`src/rtl/io_periph_pkg.sv`:
```
// Shared definitions for the IO peripheral block: register map, status layout
// and UART transmitter states.
package io_periph_pkg;

    localparam logic [3:0] OFF_LEDS        = 4'd0;
    localparam logic [3:0] OFF_UART_DATA   = 4'd1;
    localparam logic [3:0] OFF_UART_STATUS = 4'd2;
    localparam logic [3:0] OFF_CYCLE       = 4'd3;

    localparam int ST_BUSY      = 0;
    localparam int ST_FULL      = 1;
    localparam int ST_EMPTY     = 2;
    localparam int ST_OVERFLOW  = 3;
    localparam int ST_COUNT_LSB = 8;
    localparam int ST_COUNT_W   = 5;

    typedef enum logic [1:0] {
        TX_IDLE,
        TX_START,
        TX_DATA,
        TX_STOP
    } tx_state_e;

endpackage

```
`src/rtl/io_uart_tx.sv`:
```
// 8N1 UART transmitter. Pulls bytes from an external FIFO through a
// valid/ready handshake; the line idles high.
module io_uart_tx
    import io_periph_pkg::*;
#(
    parameter int CLKS_PER_BIT = 217
) (
    input  logic       clk_i,
    input  logic       reset_i,
    input  logic       data_valid_i,
    input  logic [7:0] data_i,
    output logic       data_ready_o,
    output logic       tx_o,
    output logic       busy_o
);
    localparam int              CNT_W       = $clog2(CLKS_PER_BIT);
    localparam logic [CNT_W-1:0] BAUD_RELOAD = CNT_W'(CLKS_PER_BIT - 1);

    tx_state_e        state_q, state_d;
    logic [CNT_W-1:0] baud_q, baud_d;
    logic [2:0]       bit_idx_q, bit_idx_d;
    logic [7:0]       shift_q, shift_d;
    logic             bit_done;
    logic             pop;

    assign bit_done = (baud_q == '0);
    // Ready in IDLE or on the last STOP cycle, so back-to-back frames have no gap.
    assign data_ready_o = (state_q == TX_IDLE) || ((state_q == TX_STOP) && bit_done);
    assign pop = data_valid_i && data_ready_o;

    always_ff @(posedge clk_i or negedge reset_i) begin
        if (!reset_i) begin
            state_q   <= TX_IDLE;
            baud_q    <= '0;
            bit_idx_q <= 3'd0;
            shift_q   <= 8'd0;
        end else begin
            state_q   <= state_d;
            baud_q    <= baud_d;
            bit_idx_q <= bit_idx_d;
            shift_q   <= shift_d;
        end
    end

    always_comb begin
        state_d   = state_q;
        baud_d    = baud_q;
        bit_idx_d = bit_idx_q;
        shift_d   = shift_q;
        case (state_q)
            TX_IDLE: begin
                if (pop) begin
                    state_d = TX_START;
                    baud_d  = BAUD_RELOAD;
                    shift_d = data_i;
                end
            end
            TX_START: begin
                if (bit_done) begin
                    state_d   = TX_DATA;
                    baud_d    = BAUD_RELOAD;
                    bit_idx_d = 3'd0;
                end else begin
                    baud_d = baud_q - 1'b1;
                end
            end
            TX_DATA: begin
                if (bit_done) begin
                    baud_d  = BAUD_RELOAD;
                    shift_d = {1'b0, shift_q[7:1]};
                    if (bit_idx_q == 3'd7) begin
                        state_d = TX_STOP;
                    end else begin
                        bit_idx_d = bit_idx_q + 3'd1;
                    end
                end else begin
                    baud_d = baud_q - 1'b1;
                end
            end
            TX_STOP: begin
                if (bit_done) begin
                    if (pop) begin
                        state_d = TX_START;
                        baud_d  = BAUD_RELOAD;
                        shift_d = data_i;
                    end else begin
                        state_d = TX_IDLE;
                    end
                end else begin
                    baud_d = baud_q - 1'b1;
                end
            end
            default: state_d = TX_IDLE;
        endcase
    end

    always_comb begin
        tx_o   = 1'b1;
        busy_o = (state_q != TX_IDLE);
        case (state_q)
            TX_START: tx_o = 1'b0;
            TX_DATA:  tx_o = shift_q[0];
            default:  tx_o = 1'b1;
        endcase
    end

endmodule

```
`src/rtl/io_periph.sv`:
```
// Memory-mapped IO block: LED register, free-running cycle counter and a
// FIFO-buffered UART transmitter.
module io_periph
    import io_periph_pkg::*;
#(
    parameter int CLKS_PER_BIT = 217,
    parameter int FIFO_DEPTH   = 16
) (
    input  logic        clk_i,
    input  logic        reset_i,
    input  logic [31:0] IO_memAddr_i,
    input  logic [31:0] IO_memWData_i,
    input  logic        IO_memWr_i,
    output logic [31:0] IO_memRData_o,
    output logic [7:0]  leds_o,
    output logic        uart_tx_o
);
    localparam int               PTR_W = $clog2(FIFO_DEPTH);
    localparam int               CNT_W = PTR_W + 1;
    localparam logic [CNT_W-1:0] DEPTH = CNT_W'(FIFO_DEPTH);

    logic [7:0]       fifo_mem [FIFO_DEPTH];
    logic [PTR_W-1:0] wr_ptr_q, wr_ptr_d, rd_ptr_q, rd_ptr_d;
    logic [CNT_W-1:0] count_q, count_d;
    logic [7:0]       leds_q, leds_d;
    logic [31:0]      cycle_q, cycle_d;
    logic             ovf_q, ovf_d;

    logic [3:0]  word;
    logic        wr_leds, wr_data, wr_status, wr_cycle;
    logic        full, empty, push, pop, tx_ready, tx_busy;
    logic [31:0] count_ext;
    logic [4:0]  count_field;
    logic [31:0] status;
    logic        unused_addr_bits;

    assign word             = IO_memAddr_i[5:2];
    assign unused_addr_bits = ^{IO_memAddr_i[31:6], IO_memAddr_i[1:0]};
    assign wr_leds   = IO_memWr_i && (word == OFF_LEDS);
    assign wr_data   = IO_memWr_i && (word == OFF_UART_DATA);
    assign wr_status = IO_memWr_i && (word == OFF_UART_STATUS);
    assign wr_cycle  = IO_memWr_i && (word == OFF_CYCLE);

    assign full  = (count_q == DEPTH);
    assign empty = (count_q == '0);
    assign pop   = !empty && tx_ready;
    // A full FIFO still accepts a write when the transmitter pops in the same cycle.
    assign push  = wr_data && (!full || pop);

    always_comb begin
        wr_ptr_d = push ? wr_ptr_q + PTR_W'(1) : wr_ptr_q;
        rd_ptr_d = pop  ? rd_ptr_q + PTR_W'(1) : rd_ptr_q;
        count_d  = count_q + CNT_W'(push) - CNT_W'(pop);
        leds_d   = wr_leds ? IO_memWData_i[7:0] : leds_q;
        cycle_d  = wr_cycle ? IO_memWData_i : cycle_q + 32'd1;
        ovf_d    = ovf_q;
        if (wr_status && IO_memWData_i[ST_OVERFLOW]) ovf_d = 1'b0;
        if (wr_data && !push)                       ovf_d = 1'b1;
    end

    always_ff @(posedge clk_i or negedge reset_i) begin
        if (!reset_i) begin
            wr_ptr_q <= '0;
            rd_ptr_q <= '0;
            count_q  <= '0;
            leds_q   <= 8'd0;
            cycle_q  <= 32'd0;
            ovf_q    <= 1'b0;
        end else begin
            wr_ptr_q <= wr_ptr_d;
            rd_ptr_q <= rd_ptr_d;
            count_q  <= count_d;
            leds_q   <= leds_d;
            cycle_q  <= cycle_d;
            ovf_q    <= ovf_d;
        end
    end

    always_ff @(posedge clk_i) begin
        if (push) fifo_mem[wr_ptr_q] <= IO_memWData_i[7:0];
    end

    io_uart_tx #(
        .CLKS_PER_BIT(CLKS_PER_BIT)
    ) u_tx (
        .clk_i       (clk_i),
        .reset_i     (reset_i),
        .data_valid_i(!empty),
        .data_i      (fifo_mem[rd_ptr_q]),
        .data_ready_o(tx_ready),
        .tx_o        (uart_tx_o),
        .busy_o      (tx_busy)
    );

    assign count_ext   = 32'(count_q);
    assign count_field = (count_ext > 32'd31) ? 5'd31 : count_ext[4:0];

    always_comb begin
        status = 32'd0;
        status[ST_BUSY]     = tx_busy;
        status[ST_FULL]     = full;
        status[ST_EMPTY]    = empty;
        status[ST_OVERFLOW] = ovf_q;
        status[ST_COUNT_LSB +: ST_COUNT_W] = count_field;
    end

    always_comb begin
        case (word)
            OFF_LEDS:        IO_memRData_o = {24'd0, leds_q};
            OFF_UART_STATUS: IO_memRData_o = status;
            OFF_CYCLE:       IO_memRData_o = cycle_q;
            default:         IO_memRData_o = 32'd0;
        endcase
    end

    assign leds_o = leds_q;

endmodule

```
`config.mk`:
```
export PLATFORM = ihp-sg13g2
export DESIGN_NAME = io_periph
export DESIGN_NICKNAME = d
export VERILOG_FILES = /design/src/rtl/io_periph_pkg.sv /design/src/rtl/io_uart_tx.sv /design/src/rtl/io_periph.sv
export SDC_FILE = /design/constraint.sdc
export NUM_CORES = 1
export LEC_CHECK = 0
export BUFFER_PORTS_ARGS = -buffer_cell sg13g2_buf_2
export CAP_MARGIN = 30
export CORE_MARGIN = 25
export CORE_UTILIZATION = 35
export CTS_CLUSTER_SIZE = 8
export DETAILED_ROUTE_END_ITERATION = 16
export PLACE_DENSITY = 0.56
export SYNTH_ARGS = -nofsm -noshare
export SYNTH_HDL_FRONTEND = slang
export SYNTH_SLANG_ARGS = --single-unit
```
`constraint.sdc`:
```
create_clock -name clk_i -period 2.5 [get_ports clk_i]
set_input_delay 0.5 -clock clk_i [delete_from_list [all_inputs] [get_ports clk_i]]
set_output_delay 0.5 -clock clk_i [all_outputs]
set_load 0.01 [all_outputs]
```
==> results of run 1 <==
## per-layer routing
metal | vias to the layer above | global-route usage
Metal5 | - | 0
Metal2 | 3210 | 0.133
Metal3 | 50 | 0.103
Metal1 | 3704 | -
Metal4 | 0 | 0
## flip-flops by register name, summed over array words and instances (netlist names)
signal,cells
rd_ptr_q,4
leds_o,8
fifo_mem,128
count_q,5
cycle_q,32
u_tx.shift_q,8
u_tx.state_q,2
ovf_q,1
u_tx.bit_idx_q,3
u_tx.baud_q,8
wr_ptr_q,4
## power breakdown
part	switching, W	total, W	internal, W
sequential	0.000243	0.00516	0.00492
combinational	0.000321	0.000713	0.000393
clock	0.000962	0.00278	0.00182
## kinds of logic after synthesis
group,Yosys count,synth area share
XOR/XNOR,46,0.0356
AO/OA/AOI/OAI,108,0.0563
flip-flops,203,0.530
buffers and inverters,118,0.0508
other,1,0.000386
AND/OR/NAND/NOR,244,0.123
multiplexers,180,0.205
## tightest hold or removal path, stage by stage, from the launching register on
cell      delay, ps
dfrbpq_1        180
nand2_1          40
o21ai_1          40
## final cells by class
class / instances / area share
tie cells: 128 / 0.0428
flip-flops and latches: 203 / 0.458
multi-input cells: 578 / 0.363
clock buffers: 34 / 0.0660
repair buffers: 172 / 0.0651
inverters: 21 / 0.00527
## worst max path at each step
| stage | start | to | slack (ps) | depth (start not counted) |
|---|---|---|---|---|
| floorplan | IO_memAddr_i[4] | IO_memRData_o[0] | 890 | 5 |
| global placement | IO_memAddr_i[4] | fifo_mem[13][7] | 520 | 7 |
| detailed placement | IO_memAddr_i[4] | fifo_mem[9][5] | 510 | 7 |
| CTS | IO_memAddr_i[4] | IO_memRData_o[1] | 520 | 7 |
| global route | u_tx.baud_q[4] | fifo_mem[8][7] | 400 | 7 |
| finish | u_tx.baud_q[4] | fifo_mem[4][6] | 540 | 6 |
## cell usage in the layout (no fill, tap or decap)
cell / synthesis / final
nor4_2: 9 / 9
nor4_1: 2 / 2
nand2_1: 39 / 39
xor2_1: 27 / 27
buf_1: 72 / 84
inv_1: 21 / 21
or4_1: 5 / 5
a21oi_1: 56 / 56
buf_2: 10 / 87
buf_8: 1 / 5
a21o_1: 5 / 5
o21ai_1: 18 / 18
a22oi_1: 27 / 27
or3_1: 2 / 2
xnor2_1: 19 / 19
nand3_1: 28 / 28
nor3_1: 4 / 4
nand4_1: 29 / 29
nor2b_1: 10 / 10
nand2_2: 1 / 1
nand2b_1: 9 / 9
and2_1: 29 / 29
dfrbpq_1: 203 / 203
mux2_1: 151 / 151
or2_1: 3 / 3
mux4_1: 29 / 29
and3_1: 10 / 10
nand3b_1: 2 / 2
and4_1: 3 / 3
a221oi_1: 2 / 2
nor2_1: 59 / 59
buf_16: 0 / 29
tiehi: 1 / 128
buf_4: 14 / 1
## metrics by stage
| step | utilization | instances | total power, W | hold WS [ps] |
|---|---|---|---|---|
| after global routing | 0.415 | 1136 | 0.00895 | 308 |
| after CTS | 0.415 | 1136 | 0.00872 | 295 |
| after global placement | 0.387 | 1102 | 0.00590 | 277 |
| after floorplan | - | 1027 | 0.00567 | 262 |
| final | 0.415 | 1136 | 0.00866 | 294 |
| after detailed placement | 0.387 | 1102 | 0.00591 | 293 |
==> qor.yml, run 1 <==
run_status: "completed"
path_clk_slew_ps: 30
cts_resized: 0
die_y_um: 282
timing.fmax_mhz: 511
fin_crit_ps: 1960
crit_family: "simple AND/OR/NAND/NOR gates"
drc: 0
syn_area_per_cell_um2: 20.9
rr_startpoint: "u_tx.baud_q[4]"
fanout_violations: 0
cp-end-kind: "flip-flop"
rsz0062_at_grt: "false"
n_antenna_cell: 0
grt_pass1_wl_mm: 54.6
cts_buffers: 31
ys_ff_latch: 203
area_growth_pct: 15.6
firstDrtPassIters: 4
top_layer_used: "Metal4"
initial_core_util: 0.359
clockBufferDepth: 3
multi_input_area_um2: 7870
synth_cell_types: 33
critPathBufInv: 1
cp_slowest_stage_delay_ps: 400
metal4_wirelength_um: 274
final_layout_size_suffix_gt1_frac: 0.116
fin_crit_sh: 0.782
tightest_slew_ps: 569
cap_violations: 0
path_cells: "nor4_2 > nand4_1 > nand4_1 > buf_2 > and4_1 > mux2_1"
tap_cells: 0
worstReg2RegEnd: "fifo_mem[4][6]"
synth_ff_type: "dfrbpq_1"
routed_wirelength_mm: 35.8
hold_viol: 0
skew_ps: 11.5
setup.worst_path.start_class: "flip-flop"
path_max_fanout: 8
vias_per_cell: 6.13
dpl_cell_area_um2: 20300
crit_required_ps: 2680
finalMaxSlewViolations: 0
criticalPathCategory: "reg -> reg"
path_common_cell: "nand4_1"
holdPathStages: 2
drt-initial-drc-count: 289
wl_metal3_mm: 17.2
vias: 6964
reg2reg_slack_ps: 540
root_buffer: "buf_8"
clkLatencyLatePin_ps: 310
die_x_um: 282
cts_hold_buf: 0
htree_levels: 2
tns_ps: 0
grt_usage: 0.0583
setup_viol: 0
final_nets: 1202
dp_hpwl_mm: 26.3
fin_area_um2: 21700
core_area_um2: 52400
synthCells: 900
dieArea_um2: 79300
ant_nets: 0
yosys.area.top_type: "dfrbpq_1"
arrival_ps: 2140
yosysWarnings: 1
cts_setup_buffers: 0
synthTopCellsByArea: "dfrbpq_1 (53%), mux2_1 (15%), mux4_1 (5.9%)"
wirelength_metal2_mm: 18.3
netlist_area_um2: 18800
cts.sinks: 203
cts_tree: "built"
first_global_vias: 7511
antenna_found_initial: 0
num-fill-cells: 3142
yosysTopAreaCellShare: 0.530
hold_class: "reg -> reg"
grt_overflow: 0
ir_worst_vdd_mv: 7.93
io_pins: 108
grt_start_max_net_pins: 9
min-delay-start: "u_tx.shift_q[7]"
core.rowCount: 60
yosys-top-cells-count: "dfrbpq_1 (203), mux2_1 (151), buf_1 (72)"
portBuffers: 79
setup_slack_ps: 544
place_congestion: 0.536
p_leak_nw: 2030
slew_headroom: 0.773
post-place-ws_ps: 509
wl_per_cell_um: 31.5
cpMaxStageDelayCell: "and4_1"
yosysMostFrequentCell: "dfrbpq_1"
seq_area_frac_synth: 0.530
p_per_area_nw_per_um2: 399
regArea_um2: 9940
r2r_cells: 6
min_to: "u_tx.shift_q[7]"
(Power assumes the default switching activity.)
==> inputs of run 2 (changes only) <==
==> constraint.sdc (replaced) <==
create_clock -name clk_i -period 2.03 [get_ports clk_i]
set_input_delay 0.406 -clock clk_i [delete_from_list [all_inputs] [get_ports clk_i]]
set_output_delay 0.406 -clock clk_i [all_outputs]
set_load 0.01 [all_outputs]
==> run 2 against run 1 <==
Net effect:
- cell count up 1.5%
- register-to-register slack worse by 220 ps
- highest routed layer is now Metal5
- clock skew about the same
- combinational power up 26%
- sequential power up 23%
==> qor.yml, run 2 (synthesis gave the netlist of run 1 again) <==
run_status: "completed"  # unchanged
htree_levels: 2  # unchanged
cp-end-kind: "primary output"  # was flip-flop
tap_cells: 0  # unchanged
grt_start_max_net_pins: 9  # unchanged
holdPathStages: 3  # was 2
drt-initial-drc-count: 245  # was 289
ir_worst_vdd_mv: 6.52  # was 7.93 mV
core.rowCount: 60  # unchanged
drc: 0  # unchanged
cap_violations: 0  # unchanged
timing.fmax_mhz: 559
r2r_cells: 7  # was 6
cts_buffers: 31  # unchanged
first_global_vias: 7521  # was 7511
grt_pass1_wl_mm: 54.0  # was 54.6 mm
reg2reg_slack_ps: 320  # was 540 ps
hold_class: "in -> reg"  # was reg -> reg
rsz0062_at_grt: "false"  # unchanged
ant_nets: 0  # unchanged
cpMaxStageDelayCell: "dfrbpq_1"  # was and4_1
path_clk_slew_ps: 30  # about the same
cts_tree: "built"  # unchanged
final_layout_size_suffix_gt1_frac: 0.130  # was 0.116
setup_slack_ps: 241  # was 544 ps
final_nets: 1219  # was 1202
grt_overflow: 0  # unchanged
cts_setup_buffers: 0  # unchanged
vias: 6986  # was 6964
multi_input_area_um2: 7870  # unchanged
p_leak_nw: 2030  # about the same
path_max_fanout: 7  # was 8
setup_viol: 0  # unchanged
tightest_slew_ps: 435  # was 569 ps
criticalPathCategory: "reg -> out"  # was reg -> reg
place_congestion: 0.538  # was 0.536
grt_usage: 0.0578  # was 0.0583
area_growth_pct: 16.7  # was 15.6%
vias_per_cell: 6.06  # was 6.13
mostFrequentLayoutCell: "dfrbpq_1"  # unchanged
portBuffers: 79  # unchanged
arrival_ps: 1380  # was 2140 ps
rr_startpoint: "u_tx.baud_q[0]"  # was u_tx.baud_q[4]
min_to: "cycle_q[23]"  # was u_tx.shift_q[7]
die_y_um: 282  # unchanged
antenna_found_initial: 0  # unchanged
root_buffer: "buf_8"  # unchanged
clockBufferDepth: 3  # unchanged
num-fill-cells: 3100  # was 3142
p_per_area_nw_per_um2: 488  # was 399 nW/um2
routed_wirelength_mm: 35.5  # was 35.8 mm
min-delay-start: "IO_memWData_i[23]"  # was u_tx.shift_q[7]
core_area_um2: 52400  # unchanged
post-place-ws_ps: 274  # was 509 ps
initial_core_util: 0.359  # unchanged
regArea_um2: 9940  # unchanged
die_x_um: 282  # unchanged
top_register: "fifo_mem"  # unchanged
crit_family: "simple AND/OR/NAND/NOR gates"  # unchanged
crit_required_ps: 1620  # was 2680 ps
n_antenna_cell: 0  # unchanged
path_cells: "nor4_2 > buf_1 > and2_1 > a22oi_1 > nand2_1 > buf_2"  # was nor4_2 > nand4_1 > nand4_1 > buf_2 > and4_1 > mux2_1
finalMaxSlewViolations: 0  # unchanged
fin_crit_sh: 0.881
slew_headroom: 0.827  # was 0.773
firstDrtPassIters: 4  # unchanged
final_cell_mix: "dfrbpq_1 (203), mux2_1 (151), tiehi (128)"  # unchanged
wl_per_cell_um: 30.8  # was 31.5 um
fanout_violations: 0  # unchanged
largest_reg_flops: 128  # unchanged
dp_hpwl_mm: 26.2  # was 26.3 mm
cts.sinks: 203  # unchanged
io_pins: 108  # unchanged
setup.worst_path.start_class: "flip-flop"  # unchanged
cp_slowest_stage_delay_ps: 230  # was 400 ps
cts_hold_buf: 0  # unchanged
clkLatencyLatePin_ps: 300  # was 310 ps
reg_top3: "fifo_mem x128, cycle_q x32"  # unchanged
hold_viol: 0  # unchanged
cts_resized: 0  # unchanged
tns_ps: 0  # unchanged
fin_crit_ps: 1790
worstReg2RegEnd: "fifo_mem[7][1]"  # was fifo_mem[4][6]
skew_ps: 11.6  # was 11.5 ps
dieArea_um2: 79300  # unchanged
critPathBufInv: 2  # was 1
==> run 2: cell count changes in the layout (fill, tap and decap cells not counted), sizes merged <==
cell | before | now
buf | 206 | 223
==> run 2: power by group <==
| part | internal [W] | switching (W) |
|---|---|---|
| Clock | 0.00224 | 0.00120 |
| Sequential | 0.00605 | 0.000303 |
| Combinational | 0.000486 | 0.000411 |
| Total | 0.00878 | 0.00191 |
==> run 2: worst min-delay path, delay by kind of cell <==
| family | cells | cell delay (ps) |
|---|---|---|
| buffers and inverters | 1 | 60 |
| AO/OA/AOI/OAI | 1 | 30 |
| AND/OR/NAND/NOR | 1 | 60 |
==> run 2: per-stage QoR <==
| step | total power (W) | hold slack, ps | instances | util | area, um2 |
|---|---|---|---|---|---|
| finish | 0.0107 | 277 | 1153 | 0.419 | 21900 |
| CTS | 0.0107 | 250 | 1153 | 0.419 | 21900 |
| global route | 0.0110 | 250 | 1153 | 0.419 | 21900 |
| detailed placement | 0.00730 | 285 | 1119 | 0.391 | 20500 |
| floorplan | 0.00698 | 262 | 1027 | - | 19700 |
| global placement | 0.00728 | 275 | 1119 | 0.391 | 20500 |
==> run 2: metal layers <==
| metal | wire, um | share of wire | vias up | GRT usage |
|---|---|---|---|---|
| Metal4 | 202 | 0.0057 | 3 | 0 |
| Metal5 | 9 | 0.00025 | - | 0 |
| Metal3 | 17200 | 0.49 | 45 | 0.101 |
| Metal2 | 18000 | 0.51 | 3190 | 0.133 |
| Metal1 | - | - | 3748 | - |
==> run 2: worst max-delay path by stage <==
stage	start	end	cells past startpoint
3_3_place_gp	IO_memAddr_i[4]	fifo_mem[5][2]	7
3_5_place_dp	IO_memAddr_i[4]	fifo_mem[5][2]	7
5_1_grt	count_q[2]	IO_memRData_o[2]	6
2_1_floorplan	u_tx.baud_q[0]	fifo_mem[9][0]	8
4_1_cts	count_q[2]	IO_memRData_o[2]	6
6_report	count_q[2]	IO_memRData_o[2]	6
==> run 2: final cells by class <==
class / instances / share of cell area
clock buffers: 34 / 0.0654
inverters: 21 / 0.00521
multi-input cells: 578 / 0.359
flip-flops and latches: 203 / 0.454
tie cells: 128 / 0.0424
repair buffers: 189 / 0.0742
==> inputs of run 3 (changes only) <==
--- a/config.mk
+++ b/config.mk
@@ -14,4 +14,5 @@
 export PLACE_DENSITY = 0.56
 export SYNTH_ARGS = -nofsm -noshare
 export SYNTH_HDL_FRONTEND = slang
+export SYNTH_HIERARCHICAL = 1
 export SYNTH_SLANG_ARGS = --single-unit
==> run 3 against run 2 <==
Net effect:
- sequential cell count stayed put
- clock power about the same
- count of clock-buffer cells in the layout stayed put
- wire length fell by 3.0%
- core utilization is 0.82 points lower
- sequential power about the same
- die area rose by 0.79%
- area after synthesis grew 0.96%
==> qor.yml, run 3 <==
run_status: "completed"  # unchanged
ant_nets: 0  # unchanged
largest_reg_flops: 128  # unchanged
clkLatencyLatePin_ps: 310  # was 300 ps
yosys.area.top_type: "dfrbpq_1"  # unchanged
p_clk_frac: 0.317  # was 0.322
cts.sinks: 203  # unchanged
portBuffers: 79  # unchanged
top_layer_used: "Metal4"  # was Metal5
cts_tree: "built"  # unchanged
syn_area_per_cell_um2: 21.4  # was 20.9 um2
final_nets: 1200  # was 1219
yosysMostFrequentCell: "dfrbpq_1"  # unchanged
synthCells: 887  # was 900
metal4_wirelength_um: 212  # was 202 um
cap_violations: 0  # unchanged
die_x_um: 283  # was 282 um
grt_usage: 0.0559  # was 0.0578
cp-end-kind: "flip-flop"  # was primary output
final_cell_mix: "dfrbpq_1 (203), mux2_1 (145), tiehi (128)"  # was dfrbpq_1 (203), mux2_1 (151), tiehi (128)
first_global_vias: 7513  # was 7521
cts_hold_buf: 0  # unchanged
dpl_cell_area_um2: 20500  # about the same
root_buffer: "buf_8"  # unchanged
antenna_found_initial: 0  # unchanged
routed_wirelength_mm: 34.4  # was 35.5 mm
wl_metal3_mm: 16.0  # was 17.2 mm
p_switching_w: 0.00201  # was 0.00191 W
wirelength_metal2_mm: 18.2  # was 18.0 mm
dp_hpwl_mm: 26.2  # about the same
grt_overflow: 0  # unchanged
seqPwrFrac: 0.582  # was 0.594
core_area_um2: 53500  # was 52400 um2
cts_buffers: 31  # unchanged
wl_per_cell_um: 30.3  # was 30.8 um
regArea_um2: 9940  # unchanged
synthTopCellsByArea: "dfrbpq_1 (52%), mux2_1 (14%), mux4_1 (8.0%)"  # was dfrbpq_1 (53%), mux2_1 (15%), mux4_1 (5.9%)
vias: 6955  # was 6986
netlist_area_um2: 19000  # was 18800 um2
skew_ps: 8.79  # was 11.6 ps
core.rowCount: 61  # was 60
p_leak_nw: 2090  # was 2030 nW
hold_viol: 0  # unchanged
timing.fmax_mhz: 543  # was 559 MHz
drc: 0  # unchanged
yosysWarnings: 4  # was 1
mostFrequentLayoutCell: "dfrbpq_1"  # unchanged
tns_ps: 0  # unchanged
setup.worst_path.start_class: "flip-flop"  # unchanged
vias_per_cell: 6.13  # was 6.06
yosys-top-cells-count: "dfrbpq_1 (203), mux2_1 (145), o21ai_1 (51)"  # was dfrbpq_1 (203), mux2_1 (151), buf_1 (72)
io_pins: 108  # unchanged
hold_class: "in -> reg"  # unchanged
fanout_violations: 0  # unchanged
area_growth_pct: 15.7  # was 16.7%
arrival_ps: 2020  # was 1380 ps
dieArea_um2: 79900  # was 79300 um2
clockBufferDepth: 3  # unchanged
fin_crit_ps: 1840  # was 1790 ps
firstDrtPassIters: 4  # unchanged
setup_viol: 0  # unchanged
synth_cell_types: 36  # was 33
finalMaxSlewViolations: 0  # unchanged
min-delay-start: "IO_memWData_i[22]"  # was IO_memWData_i[23]
criticalPathCategory: "reg -> reg"  # was reg -> out
path_max_fanout: 8  # was 7
p_per_area_nw_per_um2: 496  # was 488 nW/um2
ys_ff_latch: 203  # unchanged
multi_input_area_um2: 7980  # was 7870 um2
htree_levels: 2  # unchanged
reg_top3: "fifo_mem x128, cycle_q x32"  # unchanged
p_int_w: 0.00886  # was 0.00878 W
num-fill-cells: 3214  # was 3100
switching_share: 0.185  # was 0.179
top_register: "fifo_mem"  # unchanged
ir_worst_vdd_mv: 8.05  # was 6.52 mV
initial_core_util: 0.355  # was 0.359
seq_area_frac_synth: 0.525  # was 0.530
grt_start_max_net_pins: 9  # unchanged
die_y_um: 283  # was 282 um
tap_cells: 0  # unchanged
place_congestion: 0.472  # was 0.538
fin_area_um2: 21900  # about the same
p_comb_frac: 0.101  # was 0.084
final_layout_size_suffix_gt1_frac: 0.129  # was 0.130
drt-initial-drc-count: 242  # was 245
path_clk_slew_ps: 30  # about the same
synth_ff_type: "dfrbpq_1"  # unchanged
crit_start: "u_tx/baud_q[0]"  # was count_q[2]
tightest_slew_ps: 421  # was 435 ps
slew_headroom: 0.832  # was 0.827
yosysTopAreaCellShare: 0.525  # was 0.530
n_antenna_cell: 0  # unchanged
rsz0062_at_grt: "false"  # unchanged
rr_startpoint: "u_tx/baud_q[0]"  # was u_tx.baud_q[0]
crit_required_ps: 2210  # was 1620 ps
fin_crit_sh: 0.907  # was 0.881
grt_pass1_wl_mm: 53.0  # was 54.0 mm
-- run 3: metrics by stage --
stage	instances	hold slack [ps]	worst slack (ps)	utilization	total power, W
floorplan	1014	270	288	-	0.00712
global placement	1100	290	161	0.384	0.00746
detailed placement	1100	290	120	0.384	0.00748
CTS	1134	232	93.9	0.410	0.0109
global route	1134	233	42.4	0.410	0.0112
finish	1134	257	188	0.410	0.0109
-- run 3: final cells by class --
type                            count  share of cell area
Timing Repair Buffer              177              0.0681
Multi-Input combinational cell    562               0.364
Tie cell                          128              0.0423
Inverter                           30             0.00744
Clock buffer                       34              0.0653
Sequential cell                   203               0.453
-- run 3: logic make-up (layout without fill, tap and decap cells) --
family | after synthesis | count (layout) | synth area share
AND/OR/NAND/NOR | 235 | 235 | 0.118
flip-flops | 203 | 203 | 0.525
multiplexers | 185 | 185 | 0.219
buffers and inverters | 121 | 241 | 0.0545
AO/OA/AOI/OAI | 100 | 100 | 0.0510
XOR/XNOR | 42 | 42 | 0.0322
other | 1 | 128 | 0.000383
-- run 3: power groups by stage --
| stage | clock [W] | combinational [W] | sequential, W |
|---|---|---|---|
| detailed placement | 0 | 0.00111 | 0.00637 |
| global route | 0.00362 | 0.00122 | 0.00638 |
| finish | 0.00344 | 0.00110 | 0.00633 |
| CTS | 0.00348 | 0.00111 | 0.00633 |
| floorplan | 0 | 0.000873 | 0.00625 |
| global placement | 0 | 0.00109 | 0.00637 |
-- run 3: final timing paths --
check | slack, ps | cells after the start | end
setup / recovery | 190 | 9 | fifo_mem[0][5]
hold / removal | 260 | 3 | cycle_q[22]
setup reg to reg | 190 | 9 | fifo_mem[0][5]
hold reg to reg | 300 | 2 | u_tx/shift_q[1]
max in group asynchronous | 1160 | 3 | cycle_q[4]
min in group asynchronous | 310 | 1 | cycle_q[21]
-- run 3: layer usage --
metal   up-vias  track usage
Metal5        -            0
Metal4        0            0
Metal3       39       0.0954
Metal2     3197        0.132
Metal1     3719            -
-- run 3: critical path, stage by stage (launching register included) --
cell and delay [ps]:
dfrbpq_1 220, or4_1 280, or3_1 190, nand2_1 70
nand3b_1 140, and2_2 180, buf_1 110, and4_1 160
buf_2 170, mux2_1 200
-- run 3: what timing repair did --
item | in CTS | in global routing
setup endpoints to repair | 0 | 9
gates resized for setup | 0 | 2
setup buffers | 0 | 0
